`src/rtl/gravacao_pkg.sv`:
```
// gravacao_pkg: shared state encoding and default widths for the record/playback sequencer.
package gravacao_pkg;
  typedef enum logic [1:0] {
    IDLE     = 2'd0,
    REC      = 2'd1,
    PLAY_RD  = 2'd2,
    PLAY_OUT = 2'd3
  } state_t;
  localparam int DATA_W_DEF = 8;
  localparam int ADDR_W_DEF = 6;
endpackage

```
`src/rtl/gravacao_rec_play_ctrl.sv`:
```
// gravacao_rec_play_ctrl: shares one single-port sample RAM between a record stream and a playback stream.
module gravacao_rec_play_ctrl
  import gravacao_pkg::*;
#(
  parameter int DATA_W = DATA_W_DEF,
  parameter int ADDR_W = ADDR_W_DEF
) (
  input  logic              clk,
  input  logic              rst,
  input  logic              cmd_rec,
  input  logic              cmd_play,
  input  logic              cmd_stop,
  input  logic              loop_en,
  input  logic              in_valid,
  input  logic [DATA_W-1:0] in_data,
  output logic              in_ready,
  output logic              out_valid,
  output logic [DATA_W-1:0] out_data,
  input  logic              out_ready,
  output logic              mem_en,
  output logic              mem_we,
  output logic [ADDR_W-1:0] mem_addr,
  output logic [DATA_W-1:0] mem_wdata,
  input  logic [DATA_W-1:0] mem_rdata,
  output logic [1:0]        state_o,
  output logic [ADDR_W:0]   rec_len,
  output logic              full
);
  state_t            state_q, state_d;
  logic [ADDR_W-1:0] ptr_q, ptr_d;
  logic [ADDR_W:0]   len_q, len_d;
  logic              full_q, full_d, valid_q, valid_d, fresh_q, fresh_d;
  logic [DATA_W-1:0] data_q, data_d;
  logic              last;

  // The RAM output register is shown directly in the first PLAY_OUT cycle, then held locally.
  assign out_data  = fresh_q ? mem_rdata : data_q;
  assign out_valid = valid_q;
  assign mem_addr  = mem_en ? ptr_q : '0;
  assign mem_wdata = mem_we ? in_data : '0;
  assign state_o   = state_q;
  assign rec_len   = len_q;
  assign full      = full_q;
  assign last      = {1'b0, ptr_q} == len_q - 1'b1;

  always_comb begin
    state_d  = state_q;
    ptr_d    = ptr_q;
    len_d    = len_q;
    full_d   = full_q;
    valid_d  = valid_q;
    fresh_d  = 1'b0;
    data_d   = out_data;
    in_ready = 1'b0;
    mem_en   = 1'b0;
    mem_we   = 1'b0;
    case (state_q)
      IDLE: begin
        if (!cmd_stop && cmd_rec) begin
          ptr_d   = '0;
          len_d   = '0;
          full_d  = 1'b0;
          state_d = REC;
        end else if (!cmd_stop && cmd_play && len_q != '0) begin
          ptr_d   = '0;
          state_d = PLAY_RD;
        end
      end
      REC: begin
        in_ready = !cmd_stop;
        if (cmd_stop) begin
          len_d   = {1'b0, ptr_q};
          state_d = IDLE;
        end else if (in_valid) begin
          mem_en = 1'b1;
          mem_we = 1'b1;
          ptr_d  = ptr_q + ADDR_W'(1);
          if (&ptr_q) begin
            len_d   = {1'b1, {ADDR_W{1'b0}}};
            full_d  = 1'b1;
            state_d = IDLE;
          end
        end
      end
      PLAY_RD: begin
        mem_en  = !cmd_stop;
        valid_d = !cmd_stop;
        fresh_d = !cmd_stop;
        state_d = cmd_stop ? IDLE : PLAY_OUT;
      end
      PLAY_OUT: begin
        if (cmd_stop) begin
          valid_d = 1'b0;
          state_d = IDLE;
        end else if (out_ready) begin
          valid_d = 1'b0;
          ptr_d   = last ? '0 : ptr_q + ADDR_W'(1);
          state_d = (last && !loop_en) ? IDLE : PLAY_RD;
        end
      end
      default: state_d = IDLE;
    endcase
  end

  always_ff @(posedge clk or posedge rst) begin
    if (rst) begin
      state_q <= IDLE;
      ptr_q   <= '0;
      len_q   <= '0;
      full_q  <= 1'b0;
      valid_q <= 1'b0;
      fresh_q <= 1'b0;
      data_q  <= '0;
    end else begin
      state_q <= state_d;
      ptr_q   <= ptr_d;
      len_q   <= len_d;
      full_q  <= full_d;
      valid_q <= valid_d;
      fresh_q <= fresh_d;
      data_q  <= data_d;
    end
  end
endmodule

```
`config.mk`:
```
export PLATFORM = ihp-sg13g2
export DESIGN_NAME = gravacao_rec_play_ctrl
export DESIGN_NICKNAME = d
export VERILOG_FILES = /design/src/rtl/gravacao_pkg.sv /design/src/rtl/gravacao_rec_play_ctrl.sv
export SDC_FILE = /design/constraint.sdc
export NUM_CORES = 1
export LEC_CHECK = 0
export BUFFER_PORTS_ARGS = -buffer_cell sg13g2_buf_2
export CAP_MARGIN = 30
export CORE_UTILIZATION = 24
export DETAILED_ROUTE_END_ITERATION = 10
export GPL_ROUTABILITY_DRIVEN = 0
export PLACE_DENSITY = 0.52
export SLEW_MARGIN = 20
export SYNTH_ARGS = -nofsm -noshare
export SYNTH_HDL_FRONTEND = slang
export SYNTH_SLANG_ARGS = --single-unit
```
`constraint.sdc`:
```
create_clock -name clk -period 2.1 [get_ports clk]
set_input_delay 0.105 -clock clk [delete_from_list [all_inputs] [get_ports clk]]
set_output_delay 0.105 -clock clk [all_outputs]
set_load 0.005 [all_outputs]
```
Word-level counts from Yosys, hierarchy flattened
Index checks and enable logic that the tools add are counted.

Register bits after elaboration: 26. Input port bits: 24. Logic and storage cells: 80.

Add/subtract/negate cells: 2. Equal/unequal tests: 14. Mux-type cells: 40. Reductions and logical operators: 17.

Operators by type and width (count): two-way mux 6 bit (8); two-way mux 7 bit (4); two-way mux 2 bit (9); case mux 6 bit (3 select lines) (1); two-way mux 8 bit (2); case mux 7 bit (2 select lines) (1); != test 2 bit, second input constant (6); != test 3 bit, second input constant (4); AND reduction 6 bit (2); two-way mux 1 bit (11); case mux 2 bit (4 select lines) (1); AND reduction 4 bit (2); == test 6 x 7 -> 1 bit (1); nonzero test 7 bit (1); subtractor 7 x 1 -> 7 bit, second input constant (1); adder 6 x 1 -> 6 bit, second input constant (1); case mux 1 bit (2 select lines) (3); AND reduction 5 bit (1); == test 2 bit, second input constant (2); logical AND 1 bit (4); nonzero test 2 bit (2); nonzero test 3 bit (1); == test 2 x 1 -> 1 bit, second input constant (1); zero test 1 bit (2); 2 further kinds (2).

Longest topological paths before layout
Gate-level depths: netlist of the first run.

Depth in word-level cells: 7. Depth in mapped cells: 9. Gate-level depth less buffers: 7.

Worst setup path after synthesis of the first run
No wires, ideal clock.

Kind: register to register. From: register len_q[2], in the netlist rec_len[2]. To: register ptr_q[1]. Arrival time: 1331 ps. Required time: 1978 ps. Setup slack: 647 ps. Cell stages (with the launch flop): 8. Path buffers: 0. Path through: dfrbpq_1 nor4_2 mux2_1 or4_1 a221oi_1 a21oi_2 a21oi_1 o21ai_1.

Longest elaborated chain between the ends: 6. Elaborated cells on any way between the ends: 10.

RTL lines: start: declaration (line gravacao_rec_play_ctrl.sv:31) `logic [ADDR_W:0] len_q, len_d;`; start signal: assignment (line gravacao_rec_play_ctrl.sv:117) `len_q <= len_d;`; subtractor 7 x 1 -> 7 bit (line gravacao_rec_play_ctrl.sv:44) `assign last = {1'b0, ptr_q} == len_q - 1'b1;`; == test 6 x 7 -> 1 bit (line gravacao_rec_play_ctrl.sv:44); two-way mux 6 bit (line gravacao_rec_play_ctrl.sv:97) `ptr_d = last ? '0 : ptr_q + ADDR_W'(1);`; two-way mux 6 bit (line gravacao_rec_play_ctrl.sv:95) `end else if (out_ready) begin`; two-way mux 6 bit (line gravacao_rec_play_ctrl.sv:92) `if (cmd_stop) begin`; case mux 6 bit (3 select lines) (line gravacao_rec_play_ctrl.sv:57) `case (state_q)`; end signal: assignment (line gravacao_rec_play_ctrl.sv:116) `ptr_q <= ptr_d;`; end: declaration (line gravacao_rec_play_ctrl.sv:30) `logic [ADDR_W-1:0] ptr_q, ptr_d;`.

Parallel ways exist; a longest one is shown, timed or not. The select of a mux whose other input is x is not followed. A chain may end at the register's enable or synchronous reset.

Worst setup path after layout of the first run
Ends and elaborated chain as after synthesis.

==> results.md, run 1 <==
* Setup Viol. Count Final at 0
* Status: finished clean
* Ys flop type: dfrbpq_1
* Initial antenna violation count at 0
* Tightest Pin Transition at 0.2899 ns
* Clock skew at around 0.0018 ns
* Initial core utilization at 25.17%
* Chip Height at between 100 and 150 um
* Layout Area Growth over Synthesis at 22.07%
* Avg WL per Cell at 25.63 um
* Core area at 0.01078 sq mm
* Tapcells at 0
* Final hold violation count at 0
* Crit Path Max Fanout at 7
* Synth Register Bits at 26
* I/O pins at 60
* First-pass GRT wire length at 9.633 mm
* Synth top cells by count: 26 x dfrbpq_1, 19 x inv_1, 15 x nor2_1
* Most frequent cell after synthesis: dfrbpq_1
* Drt pass-1 iters at 4
* # fillers at 739
* Mapped Area at 0.002713 sq mm
* Initial DRC count at between 90 and 100
* Post-DP HPWL at 5.121 mm
* Yosys warns at 1
* Die Wd at 141.3 um
* Global route hottest layer: Metal2
* GRT Util Overall at 4.356%
* Ant diodes at 0
* Fraction of layout cells with a size suffix above 1 at 27.05%
* Sequential area share after synthesis at between 40% and 50%
* FF-to-FF setup slack at ~0.41 ns
* Hold Path Class: in -> reg
* Synthesized area per cell at 15.50 sq um
* Peak supply drop at a little over 4 mV
* Vias at 1374
* CTS tree: built
* Crit Path Category: reg -> reg
* Setup TNS at 0 ns
* CTS resizes at 0
* Final Cycle Share at 80.52%
* Final core occ at 30.72%
* PwrDens at 404.1 mW/mm^2
* Share of the synthesized area in the top cell type at 46.96%
* Worst slew margin relative to its limit at approximately 90%
* Die area at 0.01997 sq mm
* Post-Route WL at 6.253 mm
* Fmax at 591.4 MHz
* Max Root-Sink Buffers at 2
* Lkg Pwr at ~0.48 uW
* Overflow after GRT at 0
* Post-CTS Hold Buffers at 0
* Post-CTS setup buffer count at 0
* CP Data Required Time at 2.18 ns
* Pins Over Slew Limit at 0
* Grt Metal2 use at about 11%
* TritonCTS Sinks at 26
* Synth unique cells at 27
* Nets at approximately 270
* Via-to-Cell Ratio at 5.631
* Clk slew on worst S/H paths at around 0.05 ns
* Maxcap violations at 0
* Final min period at about 1.7 ns
* Max-fanout violation count at 0
* Cell count after synthesis at 175
* RSZ-0062 raised after global routing: no
* CP arrival at 1.77 ns
* Largest net degree at the start of global routing at 9
* Top cells by area, synth: dfrbpq_1 47%, mux2_1 6.0%, nor2_1 4.0%
* CTS Buf Count at 5
* Metal4 usage at 0%
* Total power at about 1300 uW
* CTS Root Cell: buf_4
* Yosys top cell by area: dfrbpq_1
* CP endpoint kind: flop
* Drt drc at 0
* Clock Latency Late Sink at 0.19 ns
* Grt Metal3 use at under 10%
* Vias in the first global route at 1443
* CP startpoint kind: flop
* H-tree levels at 2
* Syn_nets at 199
* Antenna Nets Post-Route at 0
* FP Rows at 27
* PortBufs at 59
-- path summary, 6_finish.rpt --
| path | from | to | cells past startpoint |
|---|---|---|---|
| max | rec_len[2] | ptr_q[1] | 8 |
| min | mem_rdata[7] | data_q[7] | 2 |
| max reg2reg | rec_len[2] | ptr_q[1] | 8 |
| min reg2reg | full | full | 2 |
| max in group asynchronous | rst | ptr_q[4] | 4 |
| min in group asynchronous | rst | data_q[3] | 2 |
-- power breakdown --
group	internal, uW	switching [uW]
combinational	153	132
clock	91.0	106
sequential	812	43.4
total	1060	282
-- cell families after synthesis --
| kind of cell | count (synthesis) | synth area share [%] |
|---|---|---|
| muxes | 9 | 6.021 |
| and+or+nand+nor | 73 | 24.28 |
| xor gates and xnor gates | 2 | 1.070 |
| buffers and inverters | 28 | 7.760 |
| AOI/OAI and AO/OA | 37 | 13.90 |
| DFF | 26 | 46.96 |
-- layout by cell type (no fill, tap or decap), types with 9 or more instances in the layout --
cell type,netlist,routed
buf_1,6,12
and2_1,12,12
buf_2,2,59
nor2_1,15,15
mux2_1,9,9
inv_1,19,21
dfrbpq_1,26,26
nand2_1,11,11
nor3_1,9,9
o21ai_1,12,12
a21oi_1,12,12
-- critical path: stages (launching register included) --
cell and delay [ns]:
dfrbpq_1 0.22, nor4_2 0.23, mux2_1 0.21, or4_1 0.20, a221oi_1 0.27, a21oi_2 0.13, buf_1 0.14, a21oi_1 0.10
o21ai_1 0.07
-- final cells by class --
| type | count | area, sq um | area share [%] |
|---|---|---|---|
| timing repair buffer | 71 | 622.3 | 18.79 |
| clock inverter | 2 | 10.89 | 0.3288 |
| clock buffer | 5 | 72.58 | 2.192 |
| multi-input combinational | 121 | 1228 | 37.10 |
| sequential | 26 | 1274 | 38.47 |
| inverter | 19 | 103.4 | 3.123 |
-- registers in the layout (all words and copies together), names as in the netlist --
name and flops:
ptr_q 6, data_q 8, full 1, state_o 2
rec_len 7, out_valid 1, fresh_q 1
-- metal layers --
metal   share of wire (%)  wire length (um)
Metal4               0.80                50
Metal5                  0                 0
Metal2                 55              3431
Metal3                 44              2771
-- metrics by stage --
| step | hold WS [ns] | area (sq um) | cells | worst slack [ns] |
|---|---|---|---|---|
| 4_1_cts | 0.1052 | 3311 | 244 | 0.3833 |
| 3_3_place_gp | 0.2921 | 3228 | 237 | 0.4428 |
| 2_1_floorplan | 0.2556 | 2713 | 175 | 0.6472 |
| 6_report | 0.1169 | 3311 | 244 | 0.4091 |
| 5_1_grt | 0.1005 | 3311 | 244 | 0.2691 |
| 3_5_place_dp | 0.2954 | 3228 | 237 | 0.4037 |
Power figures use the tool's default switching activity.
==> inputs of run 2 (changes only) <==
clock period = 1.6 ns   (was 2.1 ns; I/O delays follow)
==> run 2 against run 1 <==
Compared with the run above:
- total power increased by 33%
- core utilization up 0.67 points
- worst hold slack got worse by 0.045 ns
- flip-flop and latch count unchanged
- combinational power rose by 44%
- clock power rose by 32%
- sequential share of layout area down 0.83 points
- final cell count increased by 3.7%
- count of clock-buffer cells in the layout did not move
- worst setup slack worse by 0.30 ns
==> results.md, run 2 (synthesis results as in run 1) <==
* Status: finished clean
* Commonest cells after routing, fill and taps aside: 59 x buf_2, 26 x dfrbpq_1, 21 x inv_1, 20 x buf_1, 15 x nor2_1
* Initial DRC count at 73
* Die area at approximately 0.02 sq mm
* Clk slew on worst S/H paths at 0.05 ns
* Min-delay src: cmd_stop
* Cell area after layout at 0.003384 sq mm
* CTS Root Cell: buf_4
* CP endpoint kind: flop
* Vias in the first global route at 1563
* Setup Viol. Count Final at 0
* Clock Latency Late Sink at 0.20 ns
* Initial antenna violation count at 0
* Fin cells at roughly 250
* CP Data Required Time at 1.68 ns
* Max-fanout violation count at 0
* Post-CTS Hold Buffers at 0
* H-tree levels at 2
* CTS Buf Count at 5
* CP arrival at 1.57 ns
* R2r startpoint: rec_len[2]
* PwrDens at 525.8 mW/mm^2
* Clock skew at 0.003495 ns
* TritonCTS Sinks at 26
* PortBufs at 59
* CP startpoint kind: flop
* Tapcells at 0
* Avg WL per Cell at 25.08 um
* FP Rows at 27
* Post-place setup slack at 0.01603 ns
* Core area at roughly 0.011 sq mm
* Overflow after GRT at 0
* Layout Area Growth over Synthesis at 24.75%
* Flop pwr share at 62.3%
* Final hold violation count at 0
* Vias at around 1400
* Post-DP Area at 0.003279 sq mm
* Lkg Pwr at 0.4709 uW
* Total power at 1779 uW
* # fillers at 756
* RSZ-0062 raised after global routing: yes
* Final core occ at between 30% and 40%
* Peak supply drop at about 5.6 mV
* Initial core utilization at 25.17%
* Post-Route WL at 6.345 mm
* Internal at approximately 1400 uW
* Final WS setup at between 0.1 and 0.15 ns
* Number of flip-flops in the largest register at 8
* Drt pass-1 iters at 4
* Maxcap violations at 0
* Biggest register: data_q
* Switching Share at 21.36%
* Ant diodes at 0
* Largest net degree at the start of global routing at 9
* Chip Height at 141.3 um
* Crit Path Max Fanout at 6
* Tightest Pin Transition at between 0.3 and 0.4 ns
* First-pass GRT wire length at 10.02 mm
* Fmax at 670.8 MHz
* Post-DP HPWL at 5.196 mm
* Commonest non-fill, non-tap cell in the layout: buf_2
* Clock Power Share at 14.7%
* Via-to-Cell Ratio at 5.553
* I/O pins at 60
* Placed cell count at 244
* Drt drc at 0
* Final min period at 1.491 ns
* Sw Pwr at 380.0 uW
* Logic pwr share at between 20 and 25%
* Pins Over Slew Limit at 0
* CTS tree: built
* Max Root-Sink Buffers at 2
* CP startpoint: rec_len[2]
* Nets at 277
* Antenna Nets Post-Route at 0
* Final Cycle Share at 93.18%
* GRT Util Overall at approximately 4.5%
* Crit Path Category: reg -> reg
* Fraction of layout cells with a size suffix above 1 at 26.48%
* Hold Path Class: in -> reg
* Worst slew margin relative to its limit at 87.80%
* Die Wd at 141.3 um
[run 2: worst paths after layout]
path                               to  slack, ns  depth (start not counted)
hold reg to reg                  full       0.31                          2
min in group asynchronous   data_q[4]       0.25                          2
setup / recovery             ptr_q[3]       0.11                          8
setup reg to reg             ptr_q[3]       0.11                          8
hold / removal             state_o[0]       0.07                          3
max in group asynchronous    ptr_q[3]       1.04                          3
[run 2: area by class of cell]
| type | instances | area (sq um) | area share, % |
|---|---|---|---|
| sequential | 26 | 1274 | 37.64 |
| clock inverter | 2 | 10.89 | 0.3217 |
| inverter | 19 | 103.4 | 3.056 |
| multi-input combinational | 121 | 1228 | 36.30 |
| clock buffer | 5 | 72.58 | 2.145 |
| timing repair buffer | 80 | 694.9 | 20.54 |
[run 2: layer usage]
| metal | up-vias | global-route usage (%) | wire length (um) |
|---|---|---|---|
| Metal1 | 772 | - | - |
| Metal2 | 621 | 10.82 | 3415 |
| Metal3 | 12 | 7.548 | 2879 |
| Metal4 | 0 | 0 | 50 |
| Metal5 | - | 0 | 0 |
[run 2: what timing repair did]
| action | in CTS | in global routing |
|---|---|---|
| gates resized for setup | 0 | 2 |
| setup endpoints to repair | 0 | 5 |
| setup buffers | 0 | 2 |
[run 2: worst max-delay path, stage by stage (launching register included)]
cell	delay [ns]
dfrbpq_1	0.19
nor4_2	0.18
mux2_1	0.20
or4_1	0.21
a221oi_1	0.23
a21oi_2	0.13
buf_4	0.11
a21oi_1	0.07
o21ai_1	0.06
[run 2: per-stage QoR]
step | setup TNS [ns] | hold slack, ns
after floorplan | 0 | 0.2183
after global placement | 0 | 0.2835
after detailed placement | 0 | 0.2784
after CTS | 0 | 0.06288
after global routing | -0.04983 | 0.05632
final | 0 | 0.07147
[run 2: power groups by stage]
stage	Sequential [uW]	Combinational [uW]	Clock, uW
after floorplan	1120	220	0
after global placement	1120	410	0
after detailed placement	1120	413	0
after CTS	1110	414	270
after global routing	1120	460	298
final	1110	409	261
==> inputs of run 3 (changes only) <==
ABC_AREA = 1   (was unset)
==> run 3 against run 2 <==
Compared with the run above:
- global-route usage down 0.059 points
- total power up 39%
- first-iteration DRC count is 19% lower
- register-to-register slack improved by 0.21 ns
- worst hold slack gained 0.014 ns
- clock power is 2% higher
- die area down 1.4%
- core utilization shrank 0.24 points
- clock skew up 0.0041 ns
- combinational power grew 130%
- final area is 1.7% lower
- area after synthesis decreased by 1.8%
- largest cell class unchanged
==> results.md, run 3 <==
* Status: finished clean
* CP arrival at 1.29 ns
* Yosys warns at 1
* Endpoint of the lowest-slack register-to-register path: ptr_q[3]
* Fmax at approximately 730 MHz
* Worst slew margin relative to its limit at 86.51%
* Synthesized area per cell at roughly 15 sq um
* Core area at 0.01068 sq mm
* PortBufs at 59
* Final Cycle Share at 85.40%
* Biggest register: data_q
* Number of flip-flops in the largest register at 8
* Drt drc at 0
* Placed cell count at approximately 250
* Drt pass-1 iters at 4
* Total power at 2481 uW
* Layout Area Growth over Synthesis at 24.93%
* Top cells by area, synth: dfrbpq_1 48%, nand2_1 11%, mux2_1 6.1%
* CP Data Required Time at about 1.5 ns
* Share of the synthesized area in the top cell type at between 40 and 50%
* PwrDens at 745.5 mW/mm^2
* Die area at ~0.02 sq mm
* Sequential area share after synthesis at a little under half
* Fin cells at about 250
* Min-delay src: mem_rdata[4]
* Via-to-Cell Ratio at 5.299
* Top sig layer: Metal4
* Clock skew at between 0.007 and 0.008 ns
* Final min period at roughly 1.4 ns
* Max-fanout violation count at 0
* R2r startpoint: rec_len[2]
* Compound-Gate Fraction of Synth Area at 7.492%
* RSZ-0062 raised after global routing: no
* Avg WL per Cell at 24.77 um
* Post-DP Area at between 0.003 and 0.004 sq mm
* Cell area after layout at 0.003328 sq mm
* First-pass GRT wire length at 9.612 mm
* Commonest non-fill, non-tap cell in the layout: buf_2
* CTS tree: built
* Hold worst-path end: data_q[4]
* Vias in the first global route at 1402
* Simple-Gate Fraction of Synth Area at 29.97%
* Synth Register Bits at 26
* FF-to-FF setup slack at 0.32 ns
* Largest family of logic cells by synthesized area: simple AND/OR/NAND/NOR gates
* Nets at about 280
* Hold slack at 0.08545 ns
* Hold Path Class: in -> reg
* Tightest Pin Transition at 0.3383 ns
* Initial antenna violation count at 0
* Ant diodes at 0
* Synth top cells by count: 39 x nand2_1, 26 x dfrbpq_1, 22 x inv_1, 17 x nor2_1, 11 x a21oi_1
* Largest net degree at the start of global routing at 9
* Clk slew on worst S/H paths at 0.05 ns
* I/O pins at 60
* Peak supply drop at 7.921 mV
* Post-DP HPWL at 5.160 mm
* CTS Root Cell: buf_4
* Pins Over Slew Limit at 0
* Xor-xnor portion of the synthesized cell area at 3.270%
* Lkg Pwr at 0.4741 uW
* TritonCTS Sinks at 26
* Post-CTS Hold Buffers at 0
* Clock Latency Late Sink at 0.20 ns
* Chip Height at between 100 and 150 um
* Hold Path Depth at 2
* Vias at 1346
* Setup TNS at 0 ns
* Fraction of layout cells with a size suffix above 1 at 30.71%
* CTS resizes at 0
* Yosys top cell by area: dfrbpq_1
* Final hold violation count at 0
* Tapcells at 0
* Most frequent cell after synthesis: nand2_1
* Ys flop type: dfrbpq_1
* H-tree levels at 2
* Max Root-Sink Buffers at 2
* Setup Viol. Count Final at 0
* Mux contribution to synthesized area at 6.131%
* Maxcap violations at 0
* Synth unique cells at 22
* Wire length on Metal4 at 76 um
* Cell count after synthesis at 182
* Crit Path Max Fanout at 7
* Post-Route WL at about 6.3 mm
* Die Wd at 140.3 um
* Reg2Reg Depth at 7
* Syn_nets at 206
* CTS Buf Count at 5
* Initial core utilization at 24.94%
* Metal3 routed WL at 2.770 mm
* Mapped Area at 0.002664 sq mm
* Crit Path Category: reg -> out
* CP endpoint kind: primary output
* CP startpoint kind: flop
* Initial DRC count at 59
* GRT Util Overall at 4.445%
* Post-CTS setup buffer count at 0
* Commonest cells after routing, fill and taps aside: 60 x buf_2, 39 x nand2_1, 26 x dfrbpq_1, 24 x inv_1, 17 x nor2_1
* Overflow after GRT at 0
* Antenna Nets Post-Route at 0
* FP Rows at 27
* Metal2 wire length at 3.444 mm
run 3: changes by cell type after synthesis, sizes merged, moves of 4 or more:
cell	change
nand2b	-6
and2	-12
nor3	-5
inv	+5
nand2	+33
o21ai	-5
a22oi	-6
xnor2	+5
nand3	+7
nor4	-4
nor2b	+4
buf	-8
nor2	+7
run 3: cell type report:
class	instances	area (sq um)
clock inverter	2	10.89
sequential	26	1274
clock buffer	5	72.58
timing repair buffer	66	587.9
fill	719	7352
inverter	24	134.3
multi-input combinational	131	1248
run 3: how the worst max path moves through the flow:
stage,slack [ns],start,to
final,0.23,state_o[0],mem_addr[4]
after floorplan,0.53,rec_len[2],ptr_q[1]
after global placement,0.38,rec_len[2],ptr_q[1]
after detailed placement,0.35,rec_len[2],ptr_q[4]
after global routing,0.06,state_o[0],mem_addr[4]
after CTS,0.19,state_o[0],mem_addr[4]
run 3: logic make-up after synthesis:
| kind of cell | Yosys count |
|---|---|
| flip-flops | 26 |
| AND/OR/NAND/NOR | 95 |
| multiplexers | 9 |
| AO/OA/AOI/OAI | 21 |
| XOR/XNOR | 6 |
| buffers and inverters | 25 |
run 3: through the flow:
step,worst slack (ns),util [%]
3_5_place_dp,0.3505,30.38
2_1_floorplan,0.5324,-
3_3_place_gp,0.3835,30.38
4_1_cts,0.1910,31.16
6_report,0.2336,31.16
5_1_grt,0.05648,31.16
run 3: power by group:
part           total (uW)  switching, uW  internal (uW)
sequential           1290            108           1190
combinational         922            506            416
clock                 265            145            120
total                2480            758           1720
run 3: per-layer routing:
metal,GRT usage (%),vias up
Metal5,0,-
Metal4,0,0
Metal3,7.063,13
Metal2,11.20,580
Metal1,-,753
run 3: critical path: stages (launching register included):
cell      delay, ns
dfrbpq_1       0.24
inv_1          0.14
nor2_1         0.07
inv_1          0.06
nor2_2         0.05
nand2_2        0.04
inv_1          0.05
nor2_1         0.27
nor2_1         0.09
buf_2          0.09
